[config.mk]
export PLATFORM = ihp-sg13g2
export DESIGN_NAME = rpd_basys3_top
export DESIGN_NICKNAME = d
export VERILOG_FILES = /design/src/rtl/alg_pkg.sv /design/src/rtl/uart_pkg.sv /design/src/rtl/rpd_uart_phy.sv /design/src/rtl/rpd_basys3_top.sv
export SDC_FILE = /design/constraint.sdc
export NUM_CORES = 1
export LEC_CHECK = 0
export ABC_CLOCK_PERIOD_IN_PS = 4300
export CAP_MARGIN = 10
export CORE_MARGIN = 20
export CORE_UTILIZATION = 55
export CTS_CLUSTER_SIZE = 8
export DETAILED_ROUTE_END_ITERATION = 10
export DONT_BUFFER_PORTS = 1
export PLACE_DENSITY_LB_ADDON = 0.15
export RECOVER_POWER = 100
export SYNTH_ARGS = -nofsm -noshare
export SYNTH_HDL_FRONTEND = slang
export SYNTH_SLANG_ARGS = --single-unit
[constraint.sdc]
create_clock -name clk_io -period 4.3 [get_ports clk_io]
set_clock_uncertainty 0.2 [all_clocks]
set_input_delay 0.215 -clock clk_io [delete_from_list [all_inputs] [get_ports clk_io]]
set_output_delay 0.215 -clock clk_io [all_outputs]
set_load 0.01 [all_outputs]
[src/rtl/alg_pkg.sv]
// Sample and index widths shared by the R-peak detector.
package alg_pkg;

   localparam int DATA_WIDTH  = 11;
   localparam int CTR_WIDTH   = 22;
   localparam int DATA_OFFSET = 1024;

endpackage

[src/rtl/uart_pkg.sv]
// UART register map, status layout and serialiser states for the RPD demo.
package uart_pkg;

   localparam logic [2:0] UART_CR_OFFSET    = 3'd0;
   localparam logic [2:0] UART_SR_OFFSET    = 3'd1;
   localparam logic [2:0] UART_DINL_OFFSET  = 3'd2;
   localparam logic [2:0] UART_DINH_OFFSET  = 3'd3;
   localparam logic [2:0] UART_DOUTL_OFFSET = 3'd4;
   localparam logic [2:0] UART_DOUTM_OFFSET = 3'd5;
   localparam logic [2:0] UART_DOUTH_OFFSET = 3'd6;

   typedef struct packed {
      logic [2:0] rsvd;
      logic       overflow;
      logic       tx_fifo_full;
      logic       tx_fifo_empty;
      logic       rx_fifo_full;
      logic       rx_fifo_empty;
   } uart_sr_t;

   typedef enum logic [1:0] {
      PHY_IDLE,
      PHY_START,
      PHY_DATA,
      PHY_STOP
   } phy_state_t;

endpackage

[src/rtl/rpd_uart_phy.sv]
// 8N1 UART serialiser/deserialiser, LSB first, mid-bit sampling.
module rpd_uart_phy
   import uart_pkg::*;
#(
   parameter int CLKS_PER_BIT = 868
) (
   input  logic       clk_i,
   input  logic       rst_ni,
   input  logic       rx_i,
   input  logic       tx_start_i,
   input  logic [7:0] tx_data_i,
   output logic       rx_valid_o,
   output logic [7:0] rx_data_o,
   output logic       tx_o,
   output logic       tx_busy_o
);

   localparam int CW = $clog2(CLKS_PER_BIT);
   localparam logic [CW-1:0] HALF = CW'(CLKS_PER_BIT / 2 - 1);
   localparam logic [CW-1:0] FULL = CW'(CLKS_PER_BIT - 1);

   phy_state_t    rx_st_q, rx_st_d;
   logic [CW-1:0] rx_cnt_q, rx_cnt_d;
   logic [2:0]    rx_bit_q, rx_bit_d;
   logic [7:0]    rx_sh_q, rx_sh_d;
   logic          rx_valid_q, rx_valid_d;
   logic          rx_s1_q, rx_s2_q;

   phy_state_t    tx_st_q, tx_st_d;
   logic [CW-1:0] tx_cnt_q, tx_cnt_d;
   logic [2:0]    tx_bit_q, tx_bit_d;
   logic [7:0]    tx_sh_q, tx_sh_d;
   logic          tx_q, tx_d;

   always_ff @(posedge clk_i or negedge rst_ni) begin
      if (!rst_ni) begin
         rx_s1_q    <= 1'b1;
         rx_s2_q    <= 1'b1;
         rx_st_q    <= PHY_IDLE;
         rx_cnt_q   <= '0;
         rx_bit_q   <= '0;
         rx_sh_q    <= '0;
         rx_valid_q <= 1'b0;
         tx_st_q    <= PHY_IDLE;
         tx_cnt_q   <= '0;
         tx_bit_q   <= '0;
         tx_sh_q    <= '0;
         tx_q       <= 1'b1;
      end else begin
         rx_s1_q    <= rx_i;
         rx_s2_q    <= rx_s1_q;
         rx_st_q    <= rx_st_d;
         rx_cnt_q   <= rx_cnt_d;
         rx_bit_q   <= rx_bit_d;
         rx_sh_q    <= rx_sh_d;
         rx_valid_q <= rx_valid_d;
         tx_st_q    <= tx_st_d;
         tx_cnt_q   <= tx_cnt_d;
         tx_bit_q   <= tx_bit_d;
         tx_sh_q    <= tx_sh_d;
         tx_q       <= tx_d;
      end
   end

   always_comb begin
      rx_st_d    = rx_st_q;
      rx_cnt_d   = rx_cnt_q + 1'b1;
      rx_bit_d   = rx_bit_q;
      rx_sh_d    = rx_sh_q;
      rx_valid_d = 1'b0;
      unique case (rx_st_q)
         PHY_IDLE: begin
            rx_cnt_d = '0;
            if (!rx_s2_q) rx_st_d = PHY_START;
         end
         PHY_START: begin
            if (rx_cnt_q == HALF) begin
               rx_cnt_d = '0;
               rx_bit_d = '0;
               rx_st_d  = rx_s2_q ? PHY_IDLE : PHY_DATA;
            end
         end
         PHY_DATA: begin
            if (rx_cnt_q == FULL) begin
               rx_cnt_d = '0;
               rx_sh_d  = {rx_s2_q, rx_sh_q[7:1]};
               rx_bit_d = rx_bit_q + 3'd1;
               if (rx_bit_q == 3'd7) rx_st_d = PHY_STOP;
            end
         end
         PHY_STOP: begin
            // A low stop bit silently drops the frame.
            if (rx_cnt_q == FULL) begin
               rx_st_d    = PHY_IDLE;
               rx_valid_d = rx_s2_q;
            end
         end
         default: rx_st_d = PHY_IDLE;
      endcase
   end

   always_comb begin
      tx_st_d  = tx_st_q;
      tx_cnt_d = tx_cnt_q + 1'b1;
      tx_bit_d = tx_bit_q;
      tx_sh_d  = tx_sh_q;
      tx_d     = tx_q;
      unique case (tx_st_q)
         PHY_IDLE: begin
            tx_cnt_d = '0;
            tx_d     = 1'b1;
            if (tx_start_i) begin
               tx_sh_d = tx_data_i;
               tx_st_d = PHY_START;
               tx_d    = 1'b0;
            end
         end
         PHY_START: begin
            if (tx_cnt_q == FULL) begin
               tx_cnt_d = '0;
               tx_bit_d = '0;
               tx_st_d  = PHY_DATA;
               tx_d     = tx_sh_q[0];
            end
         end
         PHY_DATA: begin
            if (tx_cnt_q == FULL) begin
               tx_cnt_d = '0;
               tx_sh_d  = {1'b0, tx_sh_q[7:1]};
               tx_bit_d = tx_bit_q + 3'd1;
               if (tx_bit_q == 3'd7) begin
                  tx_st_d = PHY_STOP;
                  tx_d    = 1'b1;
               end else begin
                  tx_d = tx_sh_q[1];
               end
            end
         end
         PHY_STOP: begin
            if (tx_cnt_q == FULL) tx_st_d = PHY_IDLE;
         end
         default: tx_st_d = PHY_IDLE;
      endcase
   end

   assign rx_valid_o = rx_valid_q;
   assign rx_data_o  = rx_sh_q;
   assign tx_o       = tx_q;
   assign tx_busy_o  = (tx_st_q != PHY_IDLE);

endmodule

[src/rtl/rpd_basys3_top.sv]
// Basys-3 R-peak detection top: UART register file, FIFOs, detector.
// Optional RPD_SPY_EN mirrors sin/sout/sck_re onto the *_spy pins.
module rpd_basys3_top
   import uart_pkg::*;
   import alg_pkg::*;
#(
   parameter int CLKS_PER_BIT = 868,
   parameter int FIFO_DEPTH   = 16
) (
   input  logic        clk_io,
   input  logic        rst_n,
   input  logic        sin,
   output logic        sout,
   output logic        sin_spy,
   output logic        sout_spy,
   input  logic [15:0] sw,
   input  logic        btnC,
   output logic [15:0] led,
   input  logic        xa4_p,
   input  logic        xa4_n,
   output logic        sck_re,
   output logic        sck_spy
);

   localparam int AW = $clog2(FIFO_DEPTH);

   logic       rx_valid, tx_busy, tx_start;
   logic [7:0] rx_data, rd_data;

   logic       btn_s1_q, btn_s2_q, clr;
   logic [7:0] cr_q, dinl_q;
   logic       ovf_q, ovf_d;
   logic       pend_q, pend_d;
   logic [2:0] waddr_q, waddr_d;
   logic       wr_en, rd_en;
   logic [2:0] rd_addr;

   logic [DATA_WIDTH-1:0] s_mem [FIFO_DEPTH];
   logic [AW:0]           s_wp_q, s_rp_q;
   logic                  s_empty, s_full, s_push, s_push_ok, s_pop;
   logic [DATA_WIDTH-1:0] s_head, s_in, prev_q, last_q, thr;

   logic [CTR_WIDTH-1:0]  r_mem [FIFO_DEPTH];
   logic [AW:0]           r_wp_q, r_rp_q;
   logic                  r_empty, r_full, r_push, r_push_ok, r_pop;
   logic [CTR_WIDTH-1:0]  r_head, ctr_q;

   logic        peak, sck_q;
   logic [15:0] led_q;
   uart_sr_t    sr;
   logic        unused_pins;

   rpd_uart_phy #(
      .CLKS_PER_BIT(CLKS_PER_BIT)
   ) u_phy (
      .clk_i     (clk_io),
      .rst_ni    (rst_n),
      .rx_i      (sin),
      .tx_start_i(tx_start),
      .tx_data_i (rd_data),
      .rx_valid_o(rx_valid),
      .rx_data_o (rx_data),
      .tx_o      (sout),
      .tx_busy_o (tx_busy)
   );

   assign clr     = btn_s2_q;
   assign thr     = sw[DATA_WIDTH-1:0];
   assign rd_addr = rx_data[3:1];

   assign s_empty = (s_wp_q == s_rp_q);
   assign s_full  = (s_wp_q[AW] != s_rp_q[AW]) &&
                    (s_wp_q[AW-1:0] == s_rp_q[AW-1:0]);
   assign r_empty = (r_wp_q == r_rp_q);
   assign r_full  = (r_wp_q[AW] != r_rp_q[AW]) &&
                    (r_wp_q[AW-1:0] == r_rp_q[AW-1:0]);
   assign s_head  = s_mem[s_rp_q[AW-1:0]];
   assign r_head  = r_mem[r_rp_q[AW-1:0]];

   always_comb begin
      wr_en   = 1'b0;
      rd_en   = 1'b0;
      pend_d  = pend_q;
      waddr_d = waddr_q;
      if (rx_valid) begin
         if (pend_q) begin
            wr_en  = 1'b1;
            pend_d = 1'b0;
         end else if (rx_data[7:4] == 4'd0) begin
            if (rx_data[0]) begin
               pend_d  = 1'b1;
               waddr_d = rx_data[3:1];
            end else begin
               rd_en = 1'b1;
            end
         end
      end
   end

   assign sr = '{rsvd: 3'b000, overflow: ovf_q,
                 tx_fifo_full: r_full, tx_fifo_empty: r_empty,
                 rx_fifo_full: s_full, rx_fifo_empty: s_empty};

   always_comb begin
      rd_data = 8'h00;
      case (rd_addr)
         UART_CR_OFFSET:    rd_data = cr_q;
         UART_SR_OFFSET:    rd_data = sr;
         UART_DINL_OFFSET:  rd_data = dinl_q;
         UART_DOUTL_OFFSET: rd_data = r_empty ? 8'h00 : r_head[7:0];
         UART_DOUTM_OFFSET: rd_data = r_empty ? 8'h00 : r_head[15:8];
         UART_DOUTH_OFFSET: rd_data = r_empty ? 8'h00 : {2'b00, r_head[21:16]};
         default:           rd_data = 8'h00;
      endcase
   end

   assign tx_start  = rd_en && !tx_busy;
   assign r_pop     = tx_start && (rd_addr == UART_DOUTH_OFFSET) && !r_empty;
   assign s_in      = {rx_data[2:0], dinl_q};
   assign s_push    = wr_en && (waddr_q == UART_DINH_OFFSET);
   assign s_pop     = cr_q[0] && !s_empty;
   assign s_push_ok = s_push && (!s_full || s_pop);
   assign peak      = (prev_q < thr) && (s_head >= thr);
   assign r_push    = s_pop && peak;
   assign r_push_ok = r_push && (!r_full || r_pop);

   always_comb begin
      ovf_d = ovf_q;
      if (wr_en && (waddr_q == UART_SR_OFFSET) && rx_data[4]) ovf_d = 1'b0;
      if ((s_push && !s_push_ok) || (r_push && !r_push_ok)) ovf_d = 1'b1;
      if (clr) ovf_d = 1'b0;
   end

   always_ff @(posedge clk_io or negedge rst_n) begin
      if (!rst_n) begin
         btn_s1_q <= 1'b0;
         btn_s2_q <= 1'b0;
         cr_q     <= '0;
         dinl_q   <= '0;
         ovf_q    <= 1'b0;
         pend_q   <= 1'b0;
         waddr_q  <= '0;
         s_wp_q   <= '0;
         s_rp_q   <= '0;
         r_wp_q   <= '0;
         r_rp_q   <= '0;
         ctr_q    <= '0;
         prev_q   <= '0;
         last_q   <= '0;
         sck_q    <= 1'b0;
         led_q    <= '0;
      end else begin
         btn_s1_q <= btnC;
         btn_s2_q <= btn_s1_q;
         ovf_q    <= ovf_d;
         pend_q   <= pend_d;
         waddr_q  <= waddr_d;
         sck_q    <= s_pop;
         led_q    <= {ovf_q, r_full, r_empty, s_full, s_empty, last_q};
         if (wr_en && (waddr_q == UART_CR_OFFSET))   cr_q   <= rx_data;
         if (wr_en && (waddr_q == UART_DINL_OFFSET)) dinl_q <= rx_data;
         if (s_pop) last_q <= s_head;
         if (clr) begin
            s_wp_q <= '0;
            s_rp_q <= '0;
            r_wp_q <= '0;
            r_rp_q <= '0;
            ctr_q  <= '0;
            prev_q <= '0;
         end else begin
            if (s_push_ok) s_wp_q <= s_wp_q + 1'b1;
            if (r_push_ok) r_wp_q <= r_wp_q + 1'b1;
            if (r_pop)     r_rp_q <= r_rp_q + 1'b1;
            if (s_pop) begin
               s_rp_q <= s_rp_q + 1'b1;
               prev_q <= s_head;
               if (ctr_q != '1) ctr_q <= ctr_q + 1'b1;
            end
         end
      end
   end

   always_ff @(posedge clk_io) begin
      if (s_push_ok && !clr) s_mem[s_wp_q[AW-1:0]] <= s_in;
      if (r_push_ok && !clr) r_mem[r_wp_q[AW-1:0]] <= ctr_q;
   end

   assign sck_re = sck_q;
   assign led    = led_q;

`ifdef RPD_SPY_EN
   assign sin_spy  = sin;
   assign sout_spy = sout;
   assign sck_spy  = sck_q;
`else
   assign sin_spy  = 1'b0;
   assign sout_spy = 1'b0;
   assign sck_spy  = 1'b0;
`endif

   assign unused_pins = ^{xa4_p, xa4_n, sw[15:DATA_WIDTH]};

endmodule

==> results of run 1 <==
==> cell families after synthesis <==
family,count (synthesis)
AOI/OAI and AO/OA,135
muxes,744
other,2
DFF,682
xor gates and xnor gates,66
and+or+nand+nor,354
buffers and inverters,318
==> routing by layer <==
layer | up-vias | global-route usage (%) | part of all wire, %
Metal1 | 9630 | - | -
Metal2 | 8833 | 24.1 | 55
Metal3 | 226 | 15.1 | 43
Metal4 | 0 | 0.0894 | 1.3
Metal5 | - | 0 | 0
==> repair_timing <==
item | 4_1_cts | 5_1_grt
hold buffers | 4 | 0
setup endpoints to repair | 0 | 0
hold endpoints to repair | 20 | 0
==> synthesized netlist by cell type, drive strengths merged, types with 6 or more instances <==
cell type and count:
buf 258, o21ai 72, nor3 27, nor2 107, mux2 591, nand2 80
or2 9, a21oi 31, xor2 26, nor4 17, and3 6, inv 60
and2 22, mux4 153, nand2b 11, nand3 24, a22oi 24, xnor2 40
dfrbpq 682, nor2b 17, nand4 17
==> cells in the final DEF, fill, tap and decap left out, drive strengths merged, types with 31 or more instances in the layout <==
cell,count
tiehi,528
nand2,80
buf,359
inv,60
dfrbpq,682
xnor2,40
mux4,153
o21ai,72
a21oi,31
nor2,107
mux2,591
==> through the flow <==
stage                     cell area (sq um)  util [%]  cells  power (mW)
after detailed placement              61500      57.6   2815        8.80
after CTS                             66800      62.4   2933        14.5
after global placement                61500      57.6   2815        8.80
after global routing                  66600      62.3   2935        14.8
final                                 66600      62.3   2935        14.5
after floorplan                       63400         -   2830        8.79
==> power by group <==
group / internal [mW] / total (mW) / switching [mW]
clock: 3.84 / 5.75 / 1.90
sequential: 8.62 / 8.64 / 0.0152
combinational: 0.0240 / 0.110 / 0.0862
==> final timing paths <==
check,slack [ns],depth (start not counted),start,endpoint
worst max-delay path,0.48,15,s_rp_q[2],r_mem[4][0]
worst min-delay path,-0.15,0,rst_n,r_rp_q[2]
worst max register to register,0.48,15,s_rp_q[2],r_mem[4][0]
worst min register to register,0,0,last_q[9],led[9]
max in group asynchronous,2.78,3,rst_n,ctr_q[13]
min in group clk_io,0,0,last_q[9],led[9]
==> flip-flops by register name, indices dropped and copies added (netlist names), 3 cells and up <==
| name | flops |
|---|---|
| s_rp_q | 5 |
| r_rp_q | 5 |
| s_mem | 176 |
| led | 16 |
| u_phy.tx_bit_q | 3 |
| cr_q | 8 |
| last_q | 11 |
| r_mem | 352 |
| u_phy.rx_bit_q | 3 |
| s_wp_q | 5 |
| dinl_q | 8 |
| waddr_q | 3 |
| u_phy.tx_cnt_q | 10 |
| ctr_q | 22 |
| u_phy.rx_cnt_q | 10 |
| u_phy.tx_sh_q | 8 |
| u_phy.rx_data_o | 8 |
| r_wp_q | 5 |
| prev_q | 11 |
==> final cells by class <==
class | instances | area (sq um)
clock buffers | 114 | 5170
fillers | 4845 | 40300
inverters | 60 | 334
multi-input cells | 1299 | 21900
flip-flops and latches | 682 | 33400
tie cells | 531 | 3850
repair buffers | 249 | 1850
==> summary.md, run 1 <==
| Metric | Value |
|---|---|
| Tmin final | `3.82 ns` |
| Via/cell ratio | `6.37` |
| GRT Total Usage | `between 9 and 10%` |
| Mean Syn Cell Area | `25.9 sq um` |
| Top cells by area, synth | `dfrbpq_1, mux2_1, mux4_1` |
| Area share of the largest cell type after synthesis | `a little under three fifths` |
| DR pass1 iterations | `5` |
| RSZ-0062 raised after global routing | `no` |
| Worst Path Max Fanout | `8` |
| DR iter-0 viols | `~920` |
| Synthesized instance count | `between 2000 and 2500` |
| Setup crit end kind | `register` |
| Die area | `about 140000 sq um` |
| DRT Wirelength | `about 100000 um` |
| Startpoint Class | `register` |
| Delay of the slowest cell on the worst path | `0.42 ns` |
| Num Clock Sinks | `roughly 700` |
| Share of layout cells above drive strength 1 | `4.53%` |
| Setup TNS Final | `0 ns` |
| CP most frequent cell | `buf_1` |
| Nets@finish | `between 2000 and 3000` |
| Max_cap viols | `0` |
| Setup Buffers After CTS | `0` |
| # H-tree levels | `4` |
| Num ports | `43` |
| Dpl ws | `0.656 ns` |
| P per Cell Area | `about 220 nW/um^2` |
| Post-synthesis share of cell area spent on xor and xnor gates | `about 1.6%` |
| Starting Density | `a little under three fifths` |
| Core area | `approximately 110000 sq um` |
| Clock Path Buffers | `3` |
| N_diodes | `0` |
| CTS tree | `built` |
| Yosys reg bits | `around 700` |
| Final Max Tran Viols | `0` |
| Synth warnings | `1` |
| Seq/Total Area, Yosys | `a little under three fifths` |
| Period utilization | `roughly nine tenths` |
| DRC | `0` |
| Worst Max-Slew Pin Slew | `roughly 1.0 ns` |
| Cells along the critical path | `buf_1 > buf_1 > mux4_1 > mux2_1 > mux2_1 > nor2_1 > nor4_1 > and2_1 > a22oi_1 > buf_1 > buf_1 > nor2_1 > buf_1 > buf_1 > mux2_1` |
| Worst IR drop on VDD | `approximately 2.8 mV` |
| WL Metal2 | `around 56000 um` |
| CP delay by family, top | `buffers and inverters` |
| Metal3 wire length | `~44000 um` |
| LEAKAGE | `just under 3000 nW` |
| Final Wtd Congestion | `roughly 0.47` |
| Final worst slack | `0.485 ns` |
| # setup viols final | `0` |
| Hold Crit Class | `in -> async` |
| CTS clk-pin slew, worst paths | `roughly 0.030 ns` |
| Die Ht | `approximately 370 um` |
| Synth area leader | `dfrbpq_1` |
| ANT nets after route | `0` |
| Final hold violations | `between 100 and 150` |
| Clock Latency Late Sink | `between 0.3 and 0.4 ns` |
| Compound-Gate Fraction of Synth Area | `under 10%` |
| Hold slack | `-0.149 ns` |
| Buffers on Ports | `0` |
| Total gr overflow | `0` |
| Die X | `369 um` |
| Max-fanout violation count | `1` |
| P&R area growth vs syn | `11.8%` |
| WL Metal4 | `between 1000 and 1500 um` |
| Multiplexer share of the synthesized area | `between 20% and 30%` |
| Peak Freq | `about 0.26 GHz` |
| Root buffer cell | `buf_16` |
| Slew headroom | `between 50% and 60%` |
| CP bufs+invs | `6` |
| Post-synth cell types | `44` |
| Initial antenna violation count | `0` |
| Vias in the first global route | `slightly above 20000` |
| # rows | `between 80 and 90` |
| Total CTS buffers | `between 100 and 150` |
| First-pass GRT wire length | `between 150000 and 200000 um` |
| Critical Path RT | `around 4.3 ns` |
| Simple-gate share of the synthesized area | `under 10%` |
| Routed via count | `roughly 19000` |
| Largest net degree at the start of global routing | `between 100 and 150` |
| Post-synthesis cell area | `roughly 60000 sq um` |
| Tapcells | `0` |
| Type of the worst setup path | `reg -> reg` |
| Failing checks | `negative hold slack, max-fanout violations` |
| Wirelength per Cell | `~35 um` |
| CP max stage cell | `nor2_1` |
| Run status | `complete, but fails checks` |
| Critical Path AT | `around 3.8 ns` |
| # resized after CTS | `0` |
| Most used DFF post-synth | `dfrbpq_1` |
| Largest family of logic cells by synthesized area | `multiplexers` |
| DP HPWL | `just over 70000 um` |
Power figures use the tool's default switching activity.
==> run 2: changes to the inputs <==
--- a/config.mk
+++ b/config.mk
@@ -5,7 +5,7 @@
 export SDC_FILE = /design/constraint.sdc
 export NUM_CORES = 1
 export LEC_CHECK = 0
-export ABC_CLOCK_PERIOD_IN_PS = 4300
+export ABC_CLOCK_PERIOD_IN_PS = 3600
 export CAP_MARGIN = 10
 export CORE_MARGIN = 20
 export CORE_UTILIZATION = 55
==> constraint.sdc (replaced) <==
create_clock -name clk_io -period 3.6 [get_ports clk_io]
set_clock_uncertainty 0.2 [all_clocks]
set_input_delay 0.18 -clock clk_io [delete_from_list [all_inputs] [get_ports clk_io]]
set_output_delay 0.18 -clock clk_io [all_outputs]
set_load 0.01 [all_outputs]
==> summary.md, run 2 (synthesis results as in run 1) <==
| Metric | Value |
|---|---|
| Final Max Tran Viols | `0 (unchanged)` |
| Wirelength per Cell | `34.0 um (was 34.6 um)` |
| Max-fanout violation count | `1 (unchanged)` |
| Util after Layout | `62.5% (was 62.3%)` |
| Worst Path Max Fanout | `8 (unchanged)` |
| Initial antenna violation count | `0 (unchanged)` |
| Critical Path RT | `3.62 ns (was 4.32 ns)` |
| Routed via count | `18800 (was 18700)` |
| Most common cell after layout, fill and taps aside | `dfrbpq_1 (unchanged)` |
| Type of the worst setup path | `reg -> reg (unchanged)` |
| Final hold violations | `138 (was 137)` |
| DRC | `0 (unchanged)` |
| Dpl ws | `0.169 ns (was 0.656 ns)` |
| # resized after CTS | `0 (unchanged)` |
| Starting Density | `55.7% (unchanged)` |
| # rows | `86 (unchanged)` |
| P per Cell Area | `259 nW/um^2 (was 218 nW/um^2)` |
| Total gr overflow | `0 (unchanged)` |
| Clock Path Buffers | `3 (unchanged)` |
| Startpoint Class | `register (unchanged)` |
| Most frequent cells in the layout | `dfrbpq_1, mux2_1, tiehi (unchanged)` |
| RSZ-0062 raised after global routing | `no (unchanged)` |
| FF/Latch Area | `33400 sq um (unchanged)` |
| Slew headroom | `65.3% (was 58.1%)` |
| Buffers on Ports | `0 (unchanged)` |
| Num ports | `43 (unchanged)` |
| CP max stage cell | `nand3b_1 (was nor2_1)` |
| Nets@finish | `2967 (was 2948)` |
| # H-tree levels | `4 (unchanged)` |
| Worst Max-Slew Pin Slew | `0.870 ns (was 1.05 ns)` |
| Die area | `136000 sq um (unchanged)` |
| Clock Latency Late Sink | `0.34 ns (about the same)` |
| Setup TNS Final | `0 ns (unchanged)` |
| LEAKAGE | `2960 nW (was 2970 nW)` |
| Share of layout cells above drive strength 1 | `5.18% (was 4.53%)` |
| GRT Total Usage | `9.48% (was 9.61%)` |
| Failing checks | `negative hold slack, max-fanout violations (unchanged)` |
| DRT Wirelength | `100000 um (was 102000 um)` |
| Hold Crit Class | `in -> async (unchanged)` |
| P&R area growth vs syn | `12.2% (was 11.8%)` |
| Hold slack | `-0.189 ns (was -0.149 ns)` |
| Delay of the slowest cell on the worst path | `0.68 ns (was 0.42 ns)` |
| Final worst slack | `0.210 ns (was 0.485 ns)` |
| Largest net degree at the start of global routing | `141 (was 139)` |
| WL Metal4 | `1530 um (was 1360 um)` |
| Tmin final | `3.39 ns (was 3.82 ns)` |
| Fillers | `4844 (was 4845)` |
| Vias in the first global route | `20000 (was 20200)` |
| Run status | `complete, but fails checks (unchanged)` |
| CTS clk-pin slew, worst paths | `0.03 ns (about the same)` |
| Setup crit end kind | `register (unchanged)` |
| Root buffer cell | `buf_16 (unchanged)` |
| Tapcells | `0 (unchanged)` |
| Peak Freq | `0.295 GHz (was 0.262 GHz)` |
| Max reg flops | `352 (unchanged)` |
| CTS tree | `built (unchanged)` |
| # setup viols final | `0 (unchanged)` |
| WL Metal2 | `56500 um (was 56100 um)` |
| CP most frequent cell | `buf_2 (was buf_1)` |
| Max_cap viols | `0 (unchanged)` |
| ANT nets after route | `0 (unchanged)` |
| Metal3 wire length | `42200 um (was 44200 um)` |
| CP bufs+invs | `5 (was 6)` |
| Cells along the critical path | `buf_2 > buf_2 > mux4_1 > mux2_2 > nor3_1 > or4_1 > nor4_2 > and2_1 > a22oi_1 > buf_2 > buf_2 > nand3b_1 > buf_2 > mux2_1 (was buf_1 > buf_1 > mux4_1 > mux2_1 > mux2_1 > nor2_1 > nor4_1 > and2_1 > a22oi_1 > buf_1 > buf_1 > nor2_1 > buf_1 > buf_1 > mux2_1)` |
| CP delay by family, top | `simple AND/OR/NAND/NOR gates (was buffers and inverters)` |
| Via/cell ratio | `6.35 (was 6.37)` |
| Worst IR drop on VDD | `6.13 mV (was 2.80 mV)` |
| Total CTS buffers | `103 (unchanged)` |
| DR iter-0 viols | `841 (was 915)` |
| Multi-input combinational cell area | `21900 sq um (about the same)` |
| Critical Path AT | `3.41 ns (was 3.84 ns)` |
| First-pass GRT wire length | `151000 um (was 153000 um)` |
| Die X | `369 um (unchanged)` |
| Core area | `107000 sq um (unchanged)` |
| Period utilization | `94.2% (was 88.7%)` |
| Die Ht | `369 um (unchanged)` |
| DR pass1 iterations | `4 (was 5)` |
| Num Clock Sinks | `682 (unchanged)` |
| DP HPWL | `72100 um (was 72200 um)` |
| Final Wtd Congestion | `0.466 (was 0.467)` |
| Highest metal used | `Metal5 (was Metal4)` |
[run 2: cell count changes in the layout (fill, tap and decap cells not counted), sizes merged]
| cell | delta |
|---|---|
| antennanp | +1 |
| buf | +15 |
| dlygate4sd3 | +4 |
[run 2: area by class of cell]
class / count / area share (%)
tie: 531 / 5.77
inverter: 60 / 0.500
sequential: 682 / 50.0
antenna: 1 / 0.00815
multi-input combinational: 1299 / 32.8
timing repair buffer: 268 / 3.16
clock buffer: 114 / 7.74
[run 2: final timing paths]
path,cells past startpoint,endpoint,slack [ns],start
worst max-delay path,14,r_mem[0][9],0.21,s_rp_q[2]
worst min-delay path,0,u_phy.rx_bit_q[1],-0.19,rst_n
worst max register to register,14,r_mem[0][9],0.21,s_rp_q[2]
worst min register to register,0,led[1],0,last_q[1]
max in group asynchronous,2,u_phy.rx_bit_q[2],2.74,rst_n
min in group clk_io,0,led[1],0,last_q[1]
[run 2: worst reg2reg max path, stage by stage (launching register included)]
cell and delay, ns:
dfrbpq_1 0.33, buf_2 0.25, buf_2 0.20, mux4_1 0.12, mux2_2 0.13, nor3_1 0.04, or4_1 0.23, nor4_2 0.14
and2_1 0.11, a22oi_1 0.06, buf_2 0.15, buf_2 0.14, nand3b_1 0.68, buf_2 0.32, mux2_1 0.16
[run 2: through the flow]
step | hold slack [ns] | cell area [sq um] | cells | total power, mW
2_1_floorplan | -0.0164 | 63400 | 2830 | 10.5
3_3_place_gp | -0.0139 | 61800 | 2830 | 10.5
3_5_place_dp | -0.0135 | 61800 | 2830 | 10.5
4_1_cts | 0.0000261 | 67100 | 2952 | 17.3
5_1_grt | 0.00961 | 66800 | 2954 | 17.6
6_report | -0.189 | 66800 | 2955 | 17.3
[run 2: report_power, final]
group / switching (mW) / internal [mW]
combinational: 0.101 / 0.0312
sequential: 0.0179 / 10.3
clock: 2.27 / 4.59
[run 2: per-layer routing]
metal | GRT usage (%) | vias to the layer above
Metal2 | 24.4 | 8871
Metal5 | 0 | -
Metal4 | 0.126 | 2
Metal1 | - | 9671
Metal3 | 14.4 | 231
[run 2: repair_timing]
action,CTS,global route
hold buffers,8,0
hold endpoints to repair,19,0
setup buffers,0,0
==> run 3: changes to the inputs <==
--- a/config.mk
+++ b/config.mk
@@ -12,7 +12,7 @@
 export CTS_CLUSTER_SIZE = 8
 export DETAILED_ROUTE_END_ITERATION = 10
 export DONT_BUFFER_PORTS = 1
-export PLACE_DENSITY_LB_ADDON = 0.15
+export PLACE_DENSITY = 0.74
 export RECOVER_POWER = 100
 export SYNTH_ARGS = -nofsm -noshare
 export SYNTH_HDL_FRONTEND = slang
==> summary.md, run 3 (synthesis results as in run 1) <==
| Metric | Value |
|---|---|
| Run status | `complete, but fails checks (unchanged)` |
| Failing checks | `negative hold slack, max-fanout violations (unchanged)` |
| GRT Total Usage | `9.52% (was 9.48%)` |
| Via/cell ratio | `6.38 (was 6.35)` |
| Clock network power share | `39.5% (was 39.6%)` |
| Starting Density | `55.7% (unchanged)` |
| Num ports | `43 (unchanged)` |
| Die area | `136000 sq um (unchanged)` |
| Initial antenna violation count | `0 (unchanged)` |
| Layout Cells excl Fill | `2956 (was 2955)` |
| # rows | `86 (unchanged)` |
| Critical Path AT | `3.39 ns (was 3.41 ns)` |
| Share of layout cells above drive strength 1 | `5.31% (was 5.18%)` |
| Worst Path Max Fanout | `8 (unchanged)` |
| Critical Path RT | `3.62 ns (about the same)` |
| Total gr overflow | `0 (unchanged)` |
| Max-fanout violation count | `1 (unchanged)` |
| Period utilization | `93.8% (was 94.2%)` |
| DR iter-0 viols | `906 (was 841)` |
| Largest net degree at the start of global routing | `101 (was 141)` |
| P per Cell Area | `259 nW/um^2 (about the same)` |
| CTS tree | `built (unchanged)` |
| Wirelength per Cell | `34.2 um (was 34.0 um)` |
| Vias in the first global route | `20100 (was 20000)` |
| Most common cell after layout, fill and taps aside | `dfrbpq_1 (unchanged)` |
| Buffers on Ports | `0 (unchanged)` |
| Routed via count | `18900 (was 18800)` |
| Nets@finish | `2969 (was 2967)` |
| Seq pwr share | `59.7% (was 59.6%)` |
| N_diodes | `0 (was 1)` |
| # setup viols final | `0 (unchanged)` |
| DP HPWL | `72800 um (was 72100 um)` |
| Final instance area | `66900 sq um (was 66800 sq um)` |
| Power Internal | `14.9 mW (about the same)` |
| ANT nets after route | `0 (unchanged)` |
| CTS clk-pin slew, worst paths | `0.02 ns (was 0.03 ns)` |
| # H-tree levels | `4 (unchanged)` |
| Tapcells | `0 (unchanged)` |
| Comb power frac | `0.8% (about the same)` |
| Hold Crit Class | `in -> async (unchanged)` |
| Total CTS buffers | `103 (unchanged)` |
| Setup crit end kind | `register (unchanged)` |
| Root buffer cell | `buf_16 (unchanged)` |
| Sw power | `2.37 mW (was 2.39 mW)` |
| Final Max Tran Viols | `0 (unchanged)` |
| DRC | `0 (unchanged)` |
| Die Ht | `369 um (unchanged)` |
| Slew headroom | `68.0% (was 65.3%)` |
| DP Area | `61700 sq um (was 61800 sq um)` |
| Hold slack | `-0.188 ns (was -0.189 ns)` |
| First-pass GRT wire length | `153000 um (was 151000 um)` |
| Max reg flops | `352 (unchanged)` |
| Core area | `107000 sq um (unchanged)` |
| DR pass1 iterations | `5 (was 4)` |
| Startpoint Class | `register (unchanged)` |
| Type of the worst setup path | `reg -> reg (unchanged)` |
| LEAKAGE | `2950 nW (was 2960 nW)` |
| Clock Path Buffers | `3 (unchanged)` |
| DRT Wirelength | `101000 um (was 100000 um)` |
| Worst Max-Slew Pin Slew | `0.803 ns (was 0.870 ns)` |
| Final Wtd Congestion | `0.468 (was 0.466)` |
| Tmin final | `3.38 ns (was 3.39 ns)` |
| Clock Latency Late Sink | `0.34 ns (about the same)` |
| Switching fraction of total power | `13.7% (was 13.8%)` |
| Peak Freq | `0.296 GHz (was 0.295 GHz)` |
| Worst IR drop on VDD | `4.40 mV (was 6.13 mV)` |
| Final hold violations | `98 (was 138)` |
| Die X | `369 um (unchanged)` |
| Max_cap viols | `0 (unchanged)` |
| Placed cells | `2825 (was 2830)` |
| RSZ-0062 raised after global routing | `no (unchanged)` |
| Fillers | `4850 (was 4844)` |
| P&R area growth vs syn | `12.4% (was 12.2%)` |
| Num Clock Sinks | `682 (unchanged)` |
| Setup TNS Final | `0 ns (unchanged)` |
| Most frequent cells in the layout | `dfrbpq_1, mux2_1, tiehi (unchanged)` |
[run 3: cell types whose count changed in the layout (fill, tap and decap cells not counted), moves of 2 or more]
cell / delta
nor4_1: -5
nor3_1: -3
buf_2: -9
nor2_1: -2
nor3_2: +3
buf_4: +3
buf_1: +8
nor2_2: +2
nor4_2: +5
[run 3: timing repair]
action,in CTS,in global routing
setup buffers,0,0
endpoints found under the hold margin,57,0
hold buffers,7,0
setup endpoints to repair,0,0
gates resized for setup,0,0
[run 3: stage by stage]
stage	total power [mW]	worst slack, ns	utilization [%]
4_1_cts	17.3	0.167	62.7
3_3_place_gp	10.5	0.286	57.8
6_report	17.3	0.224	62.6
3_5_place_dp	10.5	0.234	57.8
5_1_grt	17.6	0.0121	62.6
2_1_floorplan	10.5	1.40	-
[run 3: power by group through the flow]
stage               logic [mW]  clock network [mW]  registers, mW
floorplan                0.110                   0           10.4
global placement         0.111                   0           10.4
detailed placement       0.115                   0           10.4
CTS                      0.128                6.89           10.3
global route             0.165                7.16           10.3
finish                   0.143                6.84           10.3
[run 3: final timing paths]
check                      cells past startpoint  startpoint  slack (ns)           endpoint
min in group clk_io                            0   last_q[2]           0             led[2]
max in group asynchronous                      6       rst_n        1.84          last_q[7]
min                                            0       rst_n       -0.19  u_phy.rx_bit_q[0]
min reg2reg                                    0   last_q[2]           0             led[2]
max                                           15   s_rp_q[0]        0.22       r_mem[15][9]
max reg2reg                                   15   s_rp_q[0]        0.22       r_mem[15][9]
[run 3: per-layer routing]
metal / track usage (%) / part of all wire [%] / vias to the layer above / routed length [um]
Metal1: - / - / 9663 / -
Metal4: 0.129 / 1.7 / 0 / 1720
Metal2: 24.5 / 56 / 8978 / 56700
Metal5: 0 / 0 / - / 0
Metal3: 14.5 / 42 / 222 / 42600
[run 3: cell type report]
| cell class | instances | area, sq um | share of cell area (%) |
|---|---|---|---|
| Timing Repair Buffer | 270 | 2140 | 3.20 |
| Multi-Input combinational cell | 1299 | 22000 | 32.9 |
| Clock buffer | 114 | 5170 | 7.73 |
| Sequential cell | 682 | 33400 | 49.9 |
| Tie cell | 531 | 3850 | 5.76 |
| Inverter | 60 | 334 | 0.499 |
[run 3: critical path, stage by stage, from the launching register on]
cell and delay [ns]:
dfrbpq_1 0.35, buf_4 0.24, buf_2 0.22, mux4_1 0.20, mux2_1 0.10, mux2_1 0.13
nor4_1 0.06, or4_1 0.18, o21ai_1 0.11, a22oi_1 0.19, buf_4 0.14, buf_1 0.18
nor3_1 0.39, buf_8 0.20, buf_2 0.16, mux2_1 0.18
